`src/rtl/pc_unit_if.sv`:
```
// pc_unit_if: redirect/stall inputs and PC status outputs of the program-counter stage.
// Optional return-address-stack signals exist only when PC_RAS_EN is defined.
interface pc_unit_if #(
  parameter int WIDTH = 64,
  parameter int CNT_W = 32
);
  logic             stall;
  logic             branch_taken;
  logic [WIDTH-1:0] branch_target;
  logic             jump_valid;
  logic [WIDTH-1:0] jump_target;
  logic             trap;
  logic [WIDTH-1:0] pc_out;
  logic             pc_valid;
  logic             misaligned;
  logic [CNT_W-1:0] pc_count;
`ifdef PC_RAS_EN
  logic             is_call;
  logic             is_ret;
  logic             ras_underflow;

  modport master (
    output stall, branch_taken, branch_target, jump_valid, jump_target, trap,
           is_call, is_ret,
    input  pc_out, pc_valid, misaligned, pc_count, ras_underflow
  );
  modport slave (
    input  stall, branch_taken, branch_target, jump_valid, jump_target, trap,
           is_call, is_ret,
    output pc_out, pc_valid, misaligned, pc_count, ras_underflow
  );
`else
  modport master (
    output stall, branch_taken, branch_target, jump_valid, jump_target, trap,
    input  pc_out, pc_valid, misaligned, pc_count
  );
  modport slave (
    input  stall, branch_taken, branch_target, jump_valid, jump_target, trap,
    output pc_out, pc_valid, misaligned, pc_count
  );
`endif
endinterface

```
`src/rtl/pc_unit.sv`:
```
// pc_unit: program-counter stage with next-PC selection (trap > jump > branch >
// stall > increment), misaligned-target trapping and a saturating advance counter.
// Optional feature macro PC_RAS_EN adds a circular return-address stack that
// supplies return targets for jumps qualified with is_ret.
module pc_unit #(
  parameter int               WIDTH        = 64,
  parameter logic [WIDTH-1:0] RESET_VECTOR = 64'h0,
  parameter logic [WIDTH-1:0] TRAP_VECTOR  = 64'h100,
  parameter int               STEP         = 4,
  parameter int               CNT_W        = 32,
  parameter int               RAS_DEPTH    = 4
) (
  input  logic      clk,
  input  logic      reset,
  pc_unit_if.slave  bus
);

  if (RAS_DEPTH < 2 || (RAS_DEPTH & (RAS_DEPTH - 1)) != 0) begin : g_bad_depth
    $error("RAS_DEPTH must be a power of 2 and at least 2");
  end

  logic [WIDTH-1:0] pc_reg;
  logic             valid_reg;
  logic             mis_reg;
  logic [CNT_W-1:0] cnt_reg;

  logic [WIDTH-1:0] step_pc;
  logic [WIDTH-1:0] jump_tgt;
  logic [WIDTH-1:0] sel_tgt;
  logic             check_tgt;
  logic [WIDTH-1:0] pc_next;
  logic             mis_next;
  logic             write_pc;

  function automatic logic [CNT_W-1:0] sat_inc(input logic [CNT_W-1:0] v);
    return (&v) ? v : v + CNT_W'(1);
  endfunction

  assign step_pc = pc_reg + WIDTH'(STEP);

`ifdef PC_RAS_EN
  localparam int PTR_W = $clog2(RAS_DEPTH);

  logic [WIDTH-1:0] ras_mem [RAS_DEPTH];
  logic [PTR_W-1:0] ras_ptr;
  logic [PTR_W:0]   ras_cnt;
  logic [PTR_W-1:0] ras_ptr_next;
  logic [PTR_W:0]   ras_cnt_next;
  logic [PTR_W-1:0] push_idx;
  logic             ras_push;
  logic             uf_next;
  logic             uf_reg;

  // Stack bookkeeping for a winning jump: pop (if is_ret) then push (if is_call).
  always_comb begin
    jump_tgt     = bus.jump_target;
    ras_ptr_next = ras_ptr;
    ras_cnt_next = ras_cnt;
    push_idx     = ras_ptr;
    ras_push     = 1'b0;
    uf_next      = 1'b0;
    if (valid_reg && !bus.trap && bus.jump_valid) begin
      if (bus.is_ret) begin
        if (ras_cnt != '0) begin
          jump_tgt     = ras_mem[ras_ptr - PTR_W'(1)];
          ras_ptr_next = ras_ptr - PTR_W'(1);
          ras_cnt_next = ras_cnt - (PTR_W + 1)'(1);
        end else begin
          uf_next = 1'b1;
        end
      end
      if (bus.is_call) begin
        ras_push     = 1'b1;
        push_idx     = ras_ptr_next;
        ras_ptr_next = ras_ptr_next + PTR_W'(1);
        // A full stack overwrites its oldest slot, so the depth saturates.
        if (ras_cnt_next != (PTR_W + 1)'(RAS_DEPTH)) begin
          ras_cnt_next = ras_cnt_next + (PTR_W + 1)'(1);
        end
      end
    end
  end

  // Stack pointer, occupancy and underflow pulse.
  always_ff @(posedge clk or negedge reset) begin
    if (!reset) begin
      ras_ptr <= '0;
      ras_cnt <= '0;
      uf_reg  <= 1'b0;
    end else begin
      ras_ptr <= ras_ptr_next;
      ras_cnt <= ras_cnt_next;
      uf_reg  <= uf_next;
    end
  end

  // Stack storage holds only return addresses, so it needs no reset.
  always_ff @(posedge clk) begin
    if (ras_push) begin
      ras_mem[push_idx] <= step_pc;
    end
  end

  assign bus.ras_underflow = uf_reg;
`else
  assign jump_tgt = bus.jump_target;
`endif

  // Next-PC selection; only redirect targets are alignment-checked.
  always_comb begin
    pc_next   = step_pc;
    mis_next  = 1'b0;
    write_pc  = 1'b1;
    sel_tgt   = '0;
    check_tgt = 1'b0;
    if (bus.trap) begin
      pc_next = TRAP_VECTOR;
    end else if (bus.jump_valid) begin
      sel_tgt   = jump_tgt;
      check_tgt = 1'b1;
    end else if (bus.branch_taken) begin
      sel_tgt   = bus.branch_target;
      check_tgt = 1'b1;
    end else if (bus.stall) begin
      pc_next  = pc_reg;
      write_pc = 1'b0;
    end
    if (check_tgt) begin
      if (sel_tgt[1:0] != 2'b00) begin
        pc_next  = TRAP_VECTOR;
        mis_next = 1'b1;
      end else begin
        pc_next = sel_tgt;
      end
    end
  end

  // PC state; the first edge after reset is a bubble that only raises pc_valid.
  always_ff @(posedge clk or negedge reset) begin
    if (!reset) begin
      pc_reg    <= RESET_VECTOR;
      valid_reg <= 1'b0;
      mis_reg   <= 1'b0;
      cnt_reg   <= '0;
    end else if (!valid_reg) begin
      valid_reg <= 1'b1;
      mis_reg   <= 1'b0;
    end else begin
      pc_reg  <= pc_next;
      mis_reg <= mis_next;
      if (write_pc) begin
        cnt_reg <= sat_inc(cnt_reg);
      end
    end
  end

  assign bus.pc_out     = pc_reg;
  assign bus.pc_valid   = valid_reg;
  assign bus.misaligned = mis_reg;
  assign bus.pc_count   = cnt_reg;

endmodule

```
`src/flat_wrapper.sv`:
```
// flat-port wrapper written by rule: the top's interface ports become plain ports
module pc_unit_flat 
#(
  parameter int               WIDTH        = 64,
  parameter logic [WIDTH-1:0] RESET_VECTOR = 64'h0,
  parameter logic [WIDTH-1:0] TRAP_VECTOR  = 64'h100,
  parameter int               STEP         = 4,
  parameter int               CNT_W        = 32,
  parameter int               RAS_DEPTH    = 4
)
  (clk, reset, bus_stall, bus_branch_taken, bus_branch_target, bus_jump_valid, bus_jump_target, bus_trap, bus_pc_out, bus_pc_valid, bus_misaligned, bus_pc_count);
  pc_unit_if #(.WIDTH(WIDTH), .CNT_W(CNT_W)) bus_i ();
  input  logic clk;
  input  logic reset;
  input wire logic [$bits(bus_i.stall)-1:0] bus_stall;
  input wire logic [$bits(bus_i.branch_taken)-1:0] bus_branch_taken;
  input wire logic [$bits(bus_i.branch_target)-1:0] bus_branch_target;
  input wire logic [$bits(bus_i.jump_valid)-1:0] bus_jump_valid;
  input wire logic [$bits(bus_i.jump_target)-1:0] bus_jump_target;
  input wire logic [$bits(bus_i.trap)-1:0] bus_trap;
  output wire logic [$bits(bus_i.pc_out)-1:0] bus_pc_out;
  output wire logic [$bits(bus_i.pc_valid)-1:0] bus_pc_valid;
  output wire logic [$bits(bus_i.misaligned)-1:0] bus_misaligned;
  output wire logic [$bits(bus_i.pc_count)-1:0] bus_pc_count;
  assign bus_i.stall = bus_stall;
  assign bus_i.branch_taken = bus_branch_taken;
  assign bus_i.branch_target = bus_branch_target;
  assign bus_i.jump_valid = bus_jump_valid;
  assign bus_i.jump_target = bus_jump_target;
  assign bus_i.trap = bus_trap;
  assign bus_pc_out = bus_i.pc_out;
  assign bus_pc_valid = bus_i.pc_valid;
  assign bus_misaligned = bus_i.misaligned;
  assign bus_pc_count = bus_i.pc_count;
  pc_unit #(.WIDTH(WIDTH), .RESET_VECTOR(RESET_VECTOR), .TRAP_VECTOR(TRAP_VECTOR), .STEP(STEP), .CNT_W(CNT_W), .RAS_DEPTH(RAS_DEPTH)) u_core (.clk(clk), .reset(reset), .bus(bus_i));
endmodule
```
`config.mk`:
```
export PLATFORM = asap7
export DESIGN_NAME = pc_unit_flat
export DESIGN_NICKNAME = d
export VERILOG_FILES = /design/src/rtl/pc_unit_if.sv /design/src/rtl/pc_unit.sv /design/src/flat_wrapper.sv
export SDC_FILE = /design/constraint.sdc
export NUM_CORES = 1
export LEC_CHECK = 0
export ABC_CLOCK_PERIOD_IN_PS = 340
export BUFFER_PORTS_ARGS = -buffer_cell BUFx2_ASAP7_75t_R
export CAP_MARGIN = 10
export CORE_UTILIZATION = 49
export CORNER = TC
export DETAILED_ROUTE_END_ITERATION = 10
export PLACE_DENSITY = 0.8
export SLEW_MARGIN = 20
export SYNTH_ARGS = -nofsm -noshare
export SYNTH_HDL_FRONTEND = slang
export SYNTH_SLANG_ARGS = --single-unit
```
`constraint.sdc`:
```
# times in ps, capacitances in fF
create_clock -name clk -period 340 [get_ports clk]
set_input_delay 0 -clock clk [delete_from_list [all_inputs] [get_ports clk]]
set_output_delay 0 -clock clk [all_outputs]
set_load 1 [all_outputs]
```
=== After elaboration in Yosys (flattened, before gate mapping) ===
Index checks and enable logic that the tools add are counted.

* Register bits after elaboration: 98
* Input bits: 134
* Output and inout port bits: 98

* Add/sub/neg operators: 2
* Equality and inequality tests: 1
* Mux-type cells: 19
* Bitwise logic cells: 1
* Reduce and logical (&&, ||, !) cells: 4

{| class="wikitable"
|+ Operators by type and width
! operator !! number
|-
| 64-bit two-way mux || 9
|-
| 64-bit by 3-bit adder with 64-bit output (second input constant) || 1
|-
| 32-bit by 1-bit adder with 32-bit output (second input constant) || 1
|-
| 32-bit AND reduction || 1
|-
| 1-bit two-way mux || 10
|-
| 5-bit by 1-bit inequality test with 1-bit output (second input constant) || 1
|-
| 3-bit AND reduction || 1
|-
| 2-bit AND reduction || 1
|-
| 2-bit nonzero test || 1
|-
| 1-bit inverter || 1
|}

=== Depth between registers and ports, before layout ===
Gate-level depths: netlist of the first run.

* Depth in word-level cells: 7
* Mapped depth: 9
* Depth with buffers taken out: 6

=== Worst setup path after synthesis of the first run ===
No wires, ideal clock.

* Path kind: reg2reg
* From: reg u_core.cnt_reg[2], in the netlist u_core.bus.pc_count[2]
* To: reg u_core.cnt_reg[31], in the netlist u_core.bus.pc_count[31]
* Setup time: 25.5 ps
* Arrival: 345.6 ps
* Path slack: -31.1 ps
* Cell stages (with the launch flop): 9
* Clock period less this slack: 371.1 ps
* Path through: DFFASRHQNx1 OR5x1 BUFx6f OR2x6 OR5x1 OR5x2 BUFx6f OR2x2 OAI21x1

* Cells in the longest elaborated chain, start to end: 3
* Elaborated cells between the ends (all ways): 4
* Those cells by class: add/sub (1); bitwise (1); reduce/logical (2)

{| class="wikitable"
|+ Ends and longest elaborated chain
! what !! RTL line !! source
|-
| start, declared || pc_unit.sv:25 || <nowiki>logic [CNT_W-1:0] cnt_reg;</nowiki>
|-
| start signal, assigned || pc_unit.sv:152 || <nowiki>cnt_reg <= sat_inc(cnt_reg);</nowiki>
|-
| branches (longest 3 deep; another with 32-bit by 1-bit adder with 32-bit output) || n/a ||
|}

Several ways; the timed one is not identified.
A chain may end at the register's enable or synchronous reset.

=== Final worst setup path of the first run ===
* From: reg u_core.cnt_reg[0], in the netlist u_core.bus.pc_count[0]
* To: reg u_core.cnt_reg[18], in the netlist u_core.bus.pc_count[18]

The elaborated chain is that of the path after synthesis.

==> reports/qor.txt, run 1 <==
Cells after Synth - 785
Arr. time, crit path - 403 ps
Die Span Y - 16.4 microns
Critical Path Sink Type - flip-flop
full die area - 269 sq um
Synth Cell Area - 101 sq um
Slew HR - 26.1%
Area Overhead vs Synth - 43.4%
CTS sink count - 96
H-tree levels - 3
Worst Setup Start Kind - flip-flop
clock buffers created by TritonCTS - 9
Post-route DRC - 0
CTS tree - built
endpoints failing hold - 0
crit path max-delay cell type - OR5x2
io pins - 232
vias - 10.7k
Final ANT Viol Nets - 0
CP dominant cell by count - OR5x1
dpl hpwl - 2.23 mm
Clock Path Buffers - 2
cell leakage power - 0.123 uW
commonest cells after routing, fill and taps aside - BUFx2, INVx1, BUFx3
GRT Overall Usage - 13.8%
Synth area leader - DFFASRHQNx1
worst-margin pin slew - 237 ps
Die X - 16.4 microns
hold wc startpoint - bus_jump_target[24]
commonest non-fill, non-tap cell in the layout - BUFx2
CP Max Fanout - 7
Most used DFF post-synth - DFFASRHQNx1
clock latency on the worst-skew pair - 72 ps
clk_skew - 8.30 ps
fraction of layout cells with a size suffix above 1 - 46.8%
initial detailed-routing violation count - 249
core area - 201 sq um
Synth area leaders - DFFASRHQNx1, AO22x1, INVx1
max-slew violations - 0
Final Cell Area - 145 sq um
post-layout util - 72.4%
RSZ-0062 raised after global routing - yes
kind of critical path - reg -> reg
number of diodes - 0
Power Dens Cells - 5020 nW/um^2
worst setup path startpoint - u_core.bus.pc_count[0]$_DFFE_PN0P_
final period utilization - 103%
CP delay by family, top - simple AND/OR/NAND/NOR gates
status - finished with violations
Via density - 7.39
Buffers on Ports - 229
CP Buf/Inv Count - 1
gr ovfl total - 0
r2r startpoint - u_core.bus.pc_count[0]$_DFFE_PN0P_
post-route setup slack - -11.1 ps
post-placement cell area - 130 sq um
pin count of the biggest net entering global routing - 70
Fmax - 2850 MHz
IR Drop Worst-Case VDD - 3.37 mV
First-pass DRT Iterations - 4
per-cell routed wire length - 2.18 microns
vias in the first global route - 9784
routed wire length - 3.15 mm
# nets final - 1471
Worst Path Required - 392 ps
sequential area share after synthesis - 35.9%
YS warnings - 1
Setup Viol. Count Final - 8
Async S/R FF share, synth - 100%
Hold WC Path Type - in -> reg
CTS root buf - BUFx4
Mapped Avg Cell Area - 0.129 sq um
RD Place Congestion - 0.594
clock slew at reported path FFs - 33 ps
#FFs+latches synth - 96
crit-path max cell delay - 67 ps
# rows - 52
first-pass GRT wire length - 4.82 mm
initial core utilization - 50.5%
min cycle time layout - 351 ps
top cell type's share of synthesized area - 35.9%
crit path cell chain - OR5x1 -> OR2x6 -> OR5x1 -> OR5x2 -> BUFx6f -> OAI21x1 -> OA21x2
failing checks - setup timing
post-synth cell types - 36
max-capacitance violation count - 0
-- synthesized netlist by cell type, types with 2 or more instances --
master       number
AND2x2           19
AND3x1           18
AND4x1            6
AO21x1           49
AO221x1          13
AO22x1           82
AO32x1           28
AOI21x1          17
AOI22x1           3
BUFx2            50
BUFx6f            2
DFFASRHQNx1      96
INVx1           113
NAND2x1          21
NOR2x1           32
NOR3x1            6
OA211x2          11
OA21x2           38
OA22x2            2
OAI21x1          18
OR2x2            25
OR3x1            51
OR4x1            42
OR4x2             2
OR5x1            21
XNOR2x2          10
-- kinds of logic after synthesis --
kind of cell / count (synthesis) / share of synthesized area, %
buffers and inverters: 166 / 8.84
and+or+nand+nor: 246 / 23.1
AOI/OAI and AO/OA: 264 / 30.3
xor gates and xnor gates: 11 / 1.75
DFF: 96 / 35.9
other: 2 / 0.0862
-- tightest hold or removal path: stages --
cell and delay, ps:
BUFx2 15, AO22x1 21, BUFx2 19, AO21x1 18, AO32x1 18
-- cell type report --
| type | instances | area [sq um] |
|---|---|---|
| timing repair buffer | 497 | 38.4 |
| inverter | 113 | 4.94 |
| clock inverter | 6 | 1.11 |
| multi-input combinational | 521 | 56.2 |
| tie | 99 | 4.33 |
| sequential | 96 | 36.4 |
| clock buffer | 10 | 1.12 |
| fill | 1036 | 55.4 |
| tap | 104 | 3.03 |
-- metal layers --
| metal | GRT usage, % | part of all wire (%) | routed length, microns |
|---|---|---|---|
| M2 | 31.2 | 31 | 982 |
| M3 | 27.5 | 48 | 1500 |
| M4 | 4.97 | 16 | 519 |
| M5 | 4.09 | 4.6 | 146 |
| M6 | 0 | 0 | 0 |
| M7 | 0 | 0 | 0 |
-- stage by stage --
| stage | power, uW | setup WS (ps) | hold WS [ps] | setup TNS, ps | std cells |
|---|---|---|---|---|---|
| floorplan | 391 | -29.2 | -21.2 | -389 | 882 |
| global placement | 482 | -21.3 | 28.0 | -114 | 1251 |
| detailed placement | 483 | -25.1 | 27.9 | -182 | 1251 |
| CTS | 722 | -5.90 | 0.195 | -23.2 | 1429 |
| global route | 753 | -13.9 | 0.484 | -78.5 | 1446 |
| finish | 731 | -11.1 | 2.40 | -47.2 | 1446 |
-- repair_timing --
action                     CTS  global route
pin swaps                    8             9
gates resized for setup      3             4
setup endpoints to repair   26            20
setup buffers                8            14
hold endpoints to repair   110             2
hold buffers               154             2
cloned                       0             1
-- registers in the layout (all words and copies together), names as in the netlist --
| signal | flops |
|---|---|
| u_core.bus.pc_count | 32 |
| u_core.bus.pc_valid | 1 |
| u_core.bus.misaligned | 1 |
| u_core.bus.pc_out | 62 |
-- power by group --
| group | leakage [uW] | internal (uW) | switching [uW] |
|---|---|---|---|
| Clock | 0.00228 | 73.3 | 133 |
| Sequential | 0.0148 | 242 | 14.1 |
| Combinational | 0.106 | 146 | 123 |
| Total | 0.123 | 461 | 270 |
-- path summary, 6_finish.rpt --
check                      slack [ps]                                   to  cells after the start
max                               -11  u_core.bus.pc_count[18]$_DFFE_PN0P_                      7
min                                 2    u_core.bus.pc_out[24]$_DFFE_PN0P_                      5
max reg2reg                       -11  u_core.bus.pc_count[18]$_DFFE_PN0P_                      7
min reg2reg                        66    u_core.bus.pc_out[48]$_DFFE_PN0P_                      1
max in group asynchronous         257    u_core.bus.pc_out[26]$_DFFE_PN0P_                      5
min in group asynchronous           8   u_core.bus.pc_count[4]$_DFFE_PN0P_                      6
(Power assumes the default switching activity.)
==> inputs of run 2 (changes only) <==
--- a/config.mk
+++ b/config.mk
@@ -12,6 +12,7 @@
 export CORNER = TC
 export DETAILED_ROUTE_END_ITERATION = 10
 export PLACE_DENSITY = 0.8
+export RECOVER_POWER = 100
 export SLEW_MARGIN = 20
 export SYNTH_ARGS = -nofsm -noshare
 export SYNTH_HDL_FRONTEND = slang
==> run 2 against run 1 <==
Compared with the run above:
- the run still ends with setup timing unresolved
- count of clock-buffer cells in the layout stayed put
- final area shrank 0.82%
- sequential power about the same
- hold slack improved by 0.42 ps
- critical path type unchanged
- largest cell class unchanged
==> reports/qor.txt, run 2 (same netlist as run 1, synthesis figures left out) <==
Clock Path Buffers - 2 (unchanged)
M2 usage - 31.2% (unchanged)
CTS tree - built (unchanged)
clock slew at reported path FFs - 33 ps (about the same)
crit path max-delay cell type - OR5x2 (unchanged)
Area Overhead vs Synth - 42.2% (was 43.4%)
min cycle time layout - 349 ps (was 351 ps)
max-slew violations - 0 (unchanged)
Slew HR - 25.1% (was 26.1%)
initial core utilization - 50.5% (unchanged)
status - finished with violations (unchanged)
crit path cell chain - OR5x1 -> OR2x6 -> OR5x1 -> OR5x2 -> BUFx6f -> OAI21x1 -> OA21x2 (unchanged)
io pins - 232 (unchanged)
# rows - 52 (unchanged)
fillers - 1081 (was 1036)
routed wire length - 3.14 mm (was 3.15 mm)
hold slack - 2.82 ps (was 2.40 ps)
r2r startpoint - u_core.bus.pc_count[0]$_DFFE_PN0P_ (unchanged)
clk_skew - 8.30 ps (about the same)
worst-margin pin slew - 240 ps (was 237 ps)
hold wc startpoint - bus_jump_target[24] (unchanged)
Via density - 7.40 (was 7.39)
Power Dens Cells - 5020 nW/um^2 (about the same)
first-pass GRT wire length - 4.82 mm (unchanged)
Clock power frac - 28.4% (was 28.2%)
max reg flops - 62 (unchanged)
post-layout util - 71.8% (was 72.4%)
M3 global-route usage - 27.5% (unchanged)
Die Span Y - 16.4 microns (unchanged)
switch share - 37.1% (was 37.0%)
CTS root buf - BUFx4 (unchanged)
GRT Overall Usage - 13.8% (unchanged)
crit-path max cell delay - 67 ps (about the same)
kind of critical path - reg -> reg (unchanged)
max-capacitance violation count - 0 (unchanged)
Critical Path Sink Type - flip-flop (unchanged)
clock buffers created by TritonCTS - 9 (unchanged)
CTS sink count - 96 (unchanged)
gr ovfl total - 0 (unchanged)
Final ANT Viol Nets - 0 (unchanged)
Setup Viol. Count Final - 10 (was 8)
endpoints failing hold - 0 (unchanged)
Cell Int Power - 455 uW (was 461 uW)
global-route track usage on M4 - 4.97% (unchanged)
final period utilization - 103% (about the same)
overall power - 725 uW (was 731 uW)
pin count of the biggest net entering global routing - 70 (unchanged)
full die area - 269 sq um (unchanged)
logic gate share of total power - 36.4% (was 36.8%)
Flop pwr share - 35.2% (was 35.0%)
Die X - 16.4 microns (unchanged)
First-pass DRT Iterations - 4 (unchanged)
fraction of layout cells with a size suffix above 1 - 46.8% (unchanged)
Worst Setup Start Kind - flip-flop (unchanged)
grt peak-use layer - M2 (unchanged)
vias - 10.7k (about the same)
CP dominant cell by count - OR5x1 (unchanged)
dpl hpwl - 2.23 mm (unchanged)
per-cell routed wire length - 2.17 microns (was 2.18 microns)
core area - 201 sq um (unchanged)
Buffers on Ports - 229 (unchanged)
IR Drop Worst-Case VDD - 3.35 mV (was 3.37 mV)
initial detailed-routing violation count - 293 (was 249)
H-tree levels - 3 (unchanged)
post-route setup slack - -9.17 ps (was -11.1 ps)
CP Max Fanout - 7 (unchanged)
Hold WC Path Type - in -> reg (unchanged)
# nets final - 1471 (unchanged)
CP delay by family, top - simple AND/OR/NAND/NOR gates (unchanged)
vias in the first global route - 9784 (unchanged)
worst setup path startpoint - u_core.bus.pc_count[0]$_DFFE_PN0P_ (unchanged)
clock latency on the worst-skew pair - 71 ps (was 72 ps)
CP Buf/Inv Count - 1 (unchanged)
setup TNS - -38.4 ps (was -47.2 ps)
RSZ-0062 raised after global routing - yes (unchanged)
failing checks - setup timing (unchanged)
cell leakage power - 0.119 uW (was 0.123 uW)
Post-route DRC - 0 (unchanged)
number of diodes - 0 (unchanged)
Psw - 269 uW (was 270 uW)
commonest non-fill, non-tap cell in the layout - BUFx2 (unchanged)
commonest cells after routing, fill and taps aside - BUFx2, INVx1, TIEHIx1 (was BUFx2, INVx1, BUFx3)
RD Place Congestion - 0.594 (unchanged)
Worst Path Required - 391 ps (was 392 ps)
Arr. time, crit path - 400 ps (was 403 ps)
Fmax - 2860 MHz (was 2850 MHz)
[run 2: changes by cell type in the layout (fill, tap and decap cells not counted)]
cell and delta:
BUFx2 +66, BUFx6f -4, BUFx3 -62
[run 2: what timing repair did]
action	in CTS	in global routing
hold buffers	154	2
pin swaps	8	9
setup buffers	8	14
endpoints found under the hold margin	110	2
resized for setup	3	4
setup endpoints to repair	26	20
gates cloned	0	1
[run 2: worst reg2reg max path, stage delays in order, from the launching register on]
cell and delay (ps):
DFFASRHQNx1 64, OR5x1 58, OR2x6 31, OR5x1 49
OR5x2 67, BUFx6f 31, OAI21x1 12, OA21x2 22
[run 2: layout make-up]
cell class | count | area (sq um) | area share (%)
Multi-Input combinational cell | 521 | 56.2 | 38.9
Timing Repair Buffer | 497 | 37.2 | 25.8
Sequential cell | 96 | 36.4 | 25.2
Inverter | 113 | 4.94 | 3.43
Tie cell | 99 | 4.33 | 3.00
Tap cell | 104 | 3.03 | 2.10
Clock buffer | 10 | 1.12 | 0.778
Clock inverter | 6 | 1.11 | 0.768
[run 2: power groups by stage]
stage / logic [uW] / clock network [uW] / registers (uW)
after floorplan: 119 / 0 / 272
after global placement: 219 / 0 / 263
after detailed placement: 219 / 0 / 263
after CTS: 261 / 205 / 256
after global routing: 276 / 215 / 257
final: 264 / 206 / 255
[run 2: metal layers]
layer,wire (microns),up-vias
M1,-,3885
M2,993,5618
M3,1490,1036
M4,505,157
M5,149,0
M6,0,0
M7,0,-
[run 2: per-stage QoR]
stage	cell area (sq um)	std cells	worst slack, ps
6_report	144	1446	-9.17
3_3_place_gp	130	1251	-21.3
4_1_cts	144	1429	-5.90
2_1_floorplan	106	882	-29.2
5_1_grt	144	1446	-13.9
3_5_place_dp	130	1251	-25.1
[run 2: worst paths after layout]
check | end | slack [ps] | cells past startpoint
worst max register to register | u_core.bus.pc_count[18]$_DFFE_PN0P_ | -9 | 7
min in group asynchronous | u_core.bus.pc_count[25]$_DFFE_PN0P_ | 19 | 6
worst max-delay path | u_core.bus.pc_count[18]$_DFFE_PN0P_ | -9 | 7
worst min-delay path | u_core.bus.pc_out[24]$_DFFE_PN0P_ | 3 | 5
max in group asynchronous | u_core.bus.pc_out[33]$_DFFE_PN0P_ | 254 | 5
worst min register to register | u_core.bus.pc_out[48]$_DFFE_PN0P_ | 66 | 1
==> inputs of run 3 (changes only) <==
--- a/config.mk
+++ b/config.mk
@@ -8,10 +8,12 @@
 export ABC_CLOCK_PERIOD_IN_PS = 340
 export BUFFER_PORTS_ARGS = -buffer_cell BUFx2_ASAP7_75t_R
 export CAP_MARGIN = 10
-export CORE_UTILIZATION = 49
+export CELL_PAD_IN_SITES_DETAIL_PLACEMENT = 1
+export CELL_PAD_IN_SITES_GLOBAL_PLACEMENT = 2
+export CORE_UTILIZATION = 30
 export CORNER = TC
 export DETAILED_ROUTE_END_ITERATION = 10
-export PLACE_DENSITY = 0.8
+export PLACE_DENSITY_LB_ADDON = 0.1
 export RECOVER_POWER = 100
 export SLEW_MARGIN = 20
 export SYNTH_ARGS = -nofsm -noshare
==> run 3 against run 2 <==
Compared with the run above:
- the run ends with slew limit, setup timing unresolved
- utilization down 28 points
- register-to-register slack improved by 5 ps
- routed wire length is 12% higher
- maximum frequency grew 1.5%
- first-iteration DRC count fell by 34%
==> reports/qor.txt, run 3 (same netlist as run 1, synthesis figures left out) <==
First-pass DRT Iterations - 4 (unchanged)
routed wire length - 3.52 mm (was 3.14 mm)
worst-margin pin slew - 351 ps (was 240 ps)
Setup Viol. Count Final - 10 (unchanged)
CTS tree - built (unchanged)
Hold Crit Depth - 6 (was 5)
Clock Path Buffers - 2 (unchanged)
Worst Path Required - 390 ps (was 391 ps)
H-tree levels - 3 (unchanged)
initial detailed-routing violation count - 193 (was 293)
gr ovfl total - 0 (unchanged)
RD Place Congestion - 0.575 (was 0.594)
GRT Overall Usage - 9.96% (was 13.8%)
pin count of the biggest net entering global routing - 72 (was 70)
routed wl M3 - 1.63 mm (was 1.49 mm)
hold wc startpoint - bus_jump_target[22] (was bus_jump_target[24])
failing checks - slew limit, setup timing (was setup timing)
Via density - 6.95 (was 7.40)
fraction of layout cells with a size suffix above 1 - 47.3% (was 46.8%)
per-cell routed wire length - 2.37 microns (was 2.17 microns)
Critical Path Sink Type - flip-flop (unchanged)
clock latency on the worst-skew pair - 69 ps (was 71 ps)
Fmax - 2910 MHz (was 2860 MHz)
dpl hpwl - 2.60 mm (was 2.23 mm)
commonest cells after routing, fill and taps aside - BUFx2, INVx1, TIEHIx1 (unchanged)
min cycle time layout - 344 ps (was 349 ps)
clock buffers created by TritonCTS - 9 (unchanged)
status - finished with violations (unchanged)
Post-route DRC - 0 (unchanged)
Final ANT Viol Nets - 0 (unchanged)
r2r startpoint - u_core.bus.pc_count[0]$_DFFE_PN0P_ (unchanged)
vias - 10.3k (was 10.7k)
Buffers on Ports - 229 (unchanged)
Die X - 20.4 microns (was 16.4 microns)
CP dominant cell by count - OR5x1 (unchanged)
Slew HR - -9.64% (was 25.1%)
io pins - 232 (unchanged)
r2r endpoint - u_core.bus.pc_count[27]$_DFFE_PN0P_ (was u_core.bus.pc_count[18]$_DFFE_PN0P_)
WL M4 - 313 microns (was 505 microns)
pre-CTS WS - -17.1 ps (was -25.1 ps)
Die Span Y - 20.4 microns (was 16.4 microns)
CTS sink count - 96 (unchanged)
RSZ-0062 raised after global routing - yes (unchanged)
vias in the first global route - 9788 (was 9784)
initial core utilization - 30.5% (was 50.5%)
CTS root buf - BUFx4 (unchanged)
max reg flops - 62 (unchanged)
Area Overhead vs Synth - 43.8% (was 42.2%)
routed length on M2 - 1.46 mm (was 993 microns)
r2r setup slk - -4 ps (was -9 ps)
# nets final - 1482 (was 1471)
commonest non-fill, non-tap cell in the layout - BUFx2 (unchanged)
overall power - 728 uW (was 725 uW)
CP Buf/Inv Count - 1 (unchanged)
# rows - 67 (was 52)
core area - 332 sq um (was 201 sq um)
endpoints failing hold - 0 (unchanged)
crit path max-delay cell type - DFFASRHQNx1 (was OR5x2)
Worst R2R Path Depth - 7 (unchanged)
clk_skew - 6.29 ps (was 8.30 ps)
post-route setup slack - -3.85 ps (was -9.17 ps)
Final Cell Area - 146 sq um (was 144 sq um)
IR Drop Worst-Case VDD - 1.79 mV (was 3.35 mV)
CP delay by family, top - simple AND/OR/NAND/NOR gates (unchanged)
clock slew at reported path FFs - 30 ps (was 33 ps)
post-placement cell area - 132 sq um (was 130 sq um)
CP Max Fanout - 4 (was 7)
sink of the worst hold path - u_core.bus.pc_out[22]$_DFFE_PN0P_ (was u_core.bus.pc_out[24]$_DFFE_PN0P_)
max-capacitance violation count - 0 (unchanged)
crit-path max cell delay - 65 ps (was 67 ps)
Worst Setup Start Kind - flip-flop (unchanged)
post-layout util - 43.9% (was 71.8%)
final period utilization - 101% (was 103%)
cell leakage power - 0.120 uW (was 0.119 uW)
number of diodes - 0 (unchanged)
full die area - 416 sq um (was 269 sq um)
Hold WC Path Type - in -> reg (unchanged)
Power Dens Cells - 4990 nW/um^2 (was 5020 nW/um^2)
Arr. time, crit path - 394 ps (was 400 ps)
crit path cell chain - OR5x1 -> OR2x6 -> OR5x1 -> OR5x2 -> BUFx6f -> NOR2x1 -> AO21x1 (was OR5x1 -> OR2x6 -> OR5x1 -> OR5x2 -> BUFx6f -> OAI21x1 -> OA21x2)
kind of critical path - reg -> reg (unchanged)
max-slew violations - 72 (was 0)
first-pass GRT wire length - 5.23 mm (was 4.82 mm)
==> run 3: changes by cell type in the layout (fill, tap and decap cells not counted) <==
cell	change
BUFx10	+2
INVx6	-2
NOR3x2	+1
NOR3x1	-1
BUFx2	+19
INVx8	-1
BUFx3	-11
BUFx6f	+3
CKINVDCx5p33	-2
BUFx8	+2
==> run 3: layout make-up <==
class	count	area [sq um]
multi-input cells	521	56.3
clock buffers	14	1.75
well taps	134	3.91
repair buffers	508	38.2
flip-flops and latches	96	36.4
clock inverters	1	0.0875
fillers	2442	186
inverters	113	4.94
tie cells	99	4.33
==> run 3: per-stage QoR <==
stage / setup TNS, ps / hold WS [ps] / cells
floorplan: -389 / -21.2 / 882
global placement: -177 / 12.6 / 1291
detailed placement: -242 / 13.1 / 1291
CTS: -7.19 / 0.0526 / 1473
global route: -157 / 0.0873 / 1486
finish: -25.6 / 3.35 / 1486
==> run 3: how the worst max path moves through the flow <==
stage / start / endpoint / slack [ps] / depth (start not counted)
final: u_core.bus.pc_count[0]$_DFFE_PN0P_ / u_core.bus.pc_count[27]$_DFFE_PN0P_ / -4 / 7
after global routing: u_core.bus.pc_count[0]$_DFFE_PN0P_ / u_core.bus.pc_count[27]$_DFFE_PN0P_ / -11 / 7
after CTS: u_core.bus.pc_count[0]$_DFFE_PN0P_ / u_core.bus.pc_count[31]$_DFFE_PN0P_ / -2 / 7
after detailed placement: u_core.bus.pc_out[2]$_DFFE_PN0P_ / u_core.bus.pc_out[61]$_DFFE_PN0P_ / -17 / 6
after global placement: u_core.bus.pc_out[2]$_DFFE_PN0P_ / u_core.bus.pc_out[61]$_DFFE_PN0P_ / -15 / 6
after floorplan: u_core.bus.pc_count[1]$_DFFE_PN0P_ / u_core.bus.pc_count[31]$_DFFE_PN0P_ / -29 / 8
==> run 3: metal layers <==
layer  track usage [%]  share of wire, %
M7                   0                 0
M5                2.30               3.5
M3                19.4                46
M4                3.10               8.9
M6                   0                 0
M2                23.9                41
==> run 3: report_power, final <==
group / switching (uW) / internal (uW) / total (uW)
Combinational: 123 / 137 / 261
Clock: 116 / 96.4 / 212
Sequential: 13.4 / 242 / 256
==> run 3: worst register-to-register path, delay by kind of cell, from the launching register on <==
kind            cells  stage delay [ps]
compound gates      1               23
buf+inv             1               25
flops               1               65
simple gates        5              214
==> run 3: repair_timing <==
action / in CTS / in global routing
setup endpoints to repair: 33 / 21
gates cloned: 0 / 1
setup buffers: 3 / 3
pin swaps: 7 / 17
gates resized for setup: 6 / 5
hold endpoints to repair: 97 / 20
hold buffers: 164 / 10
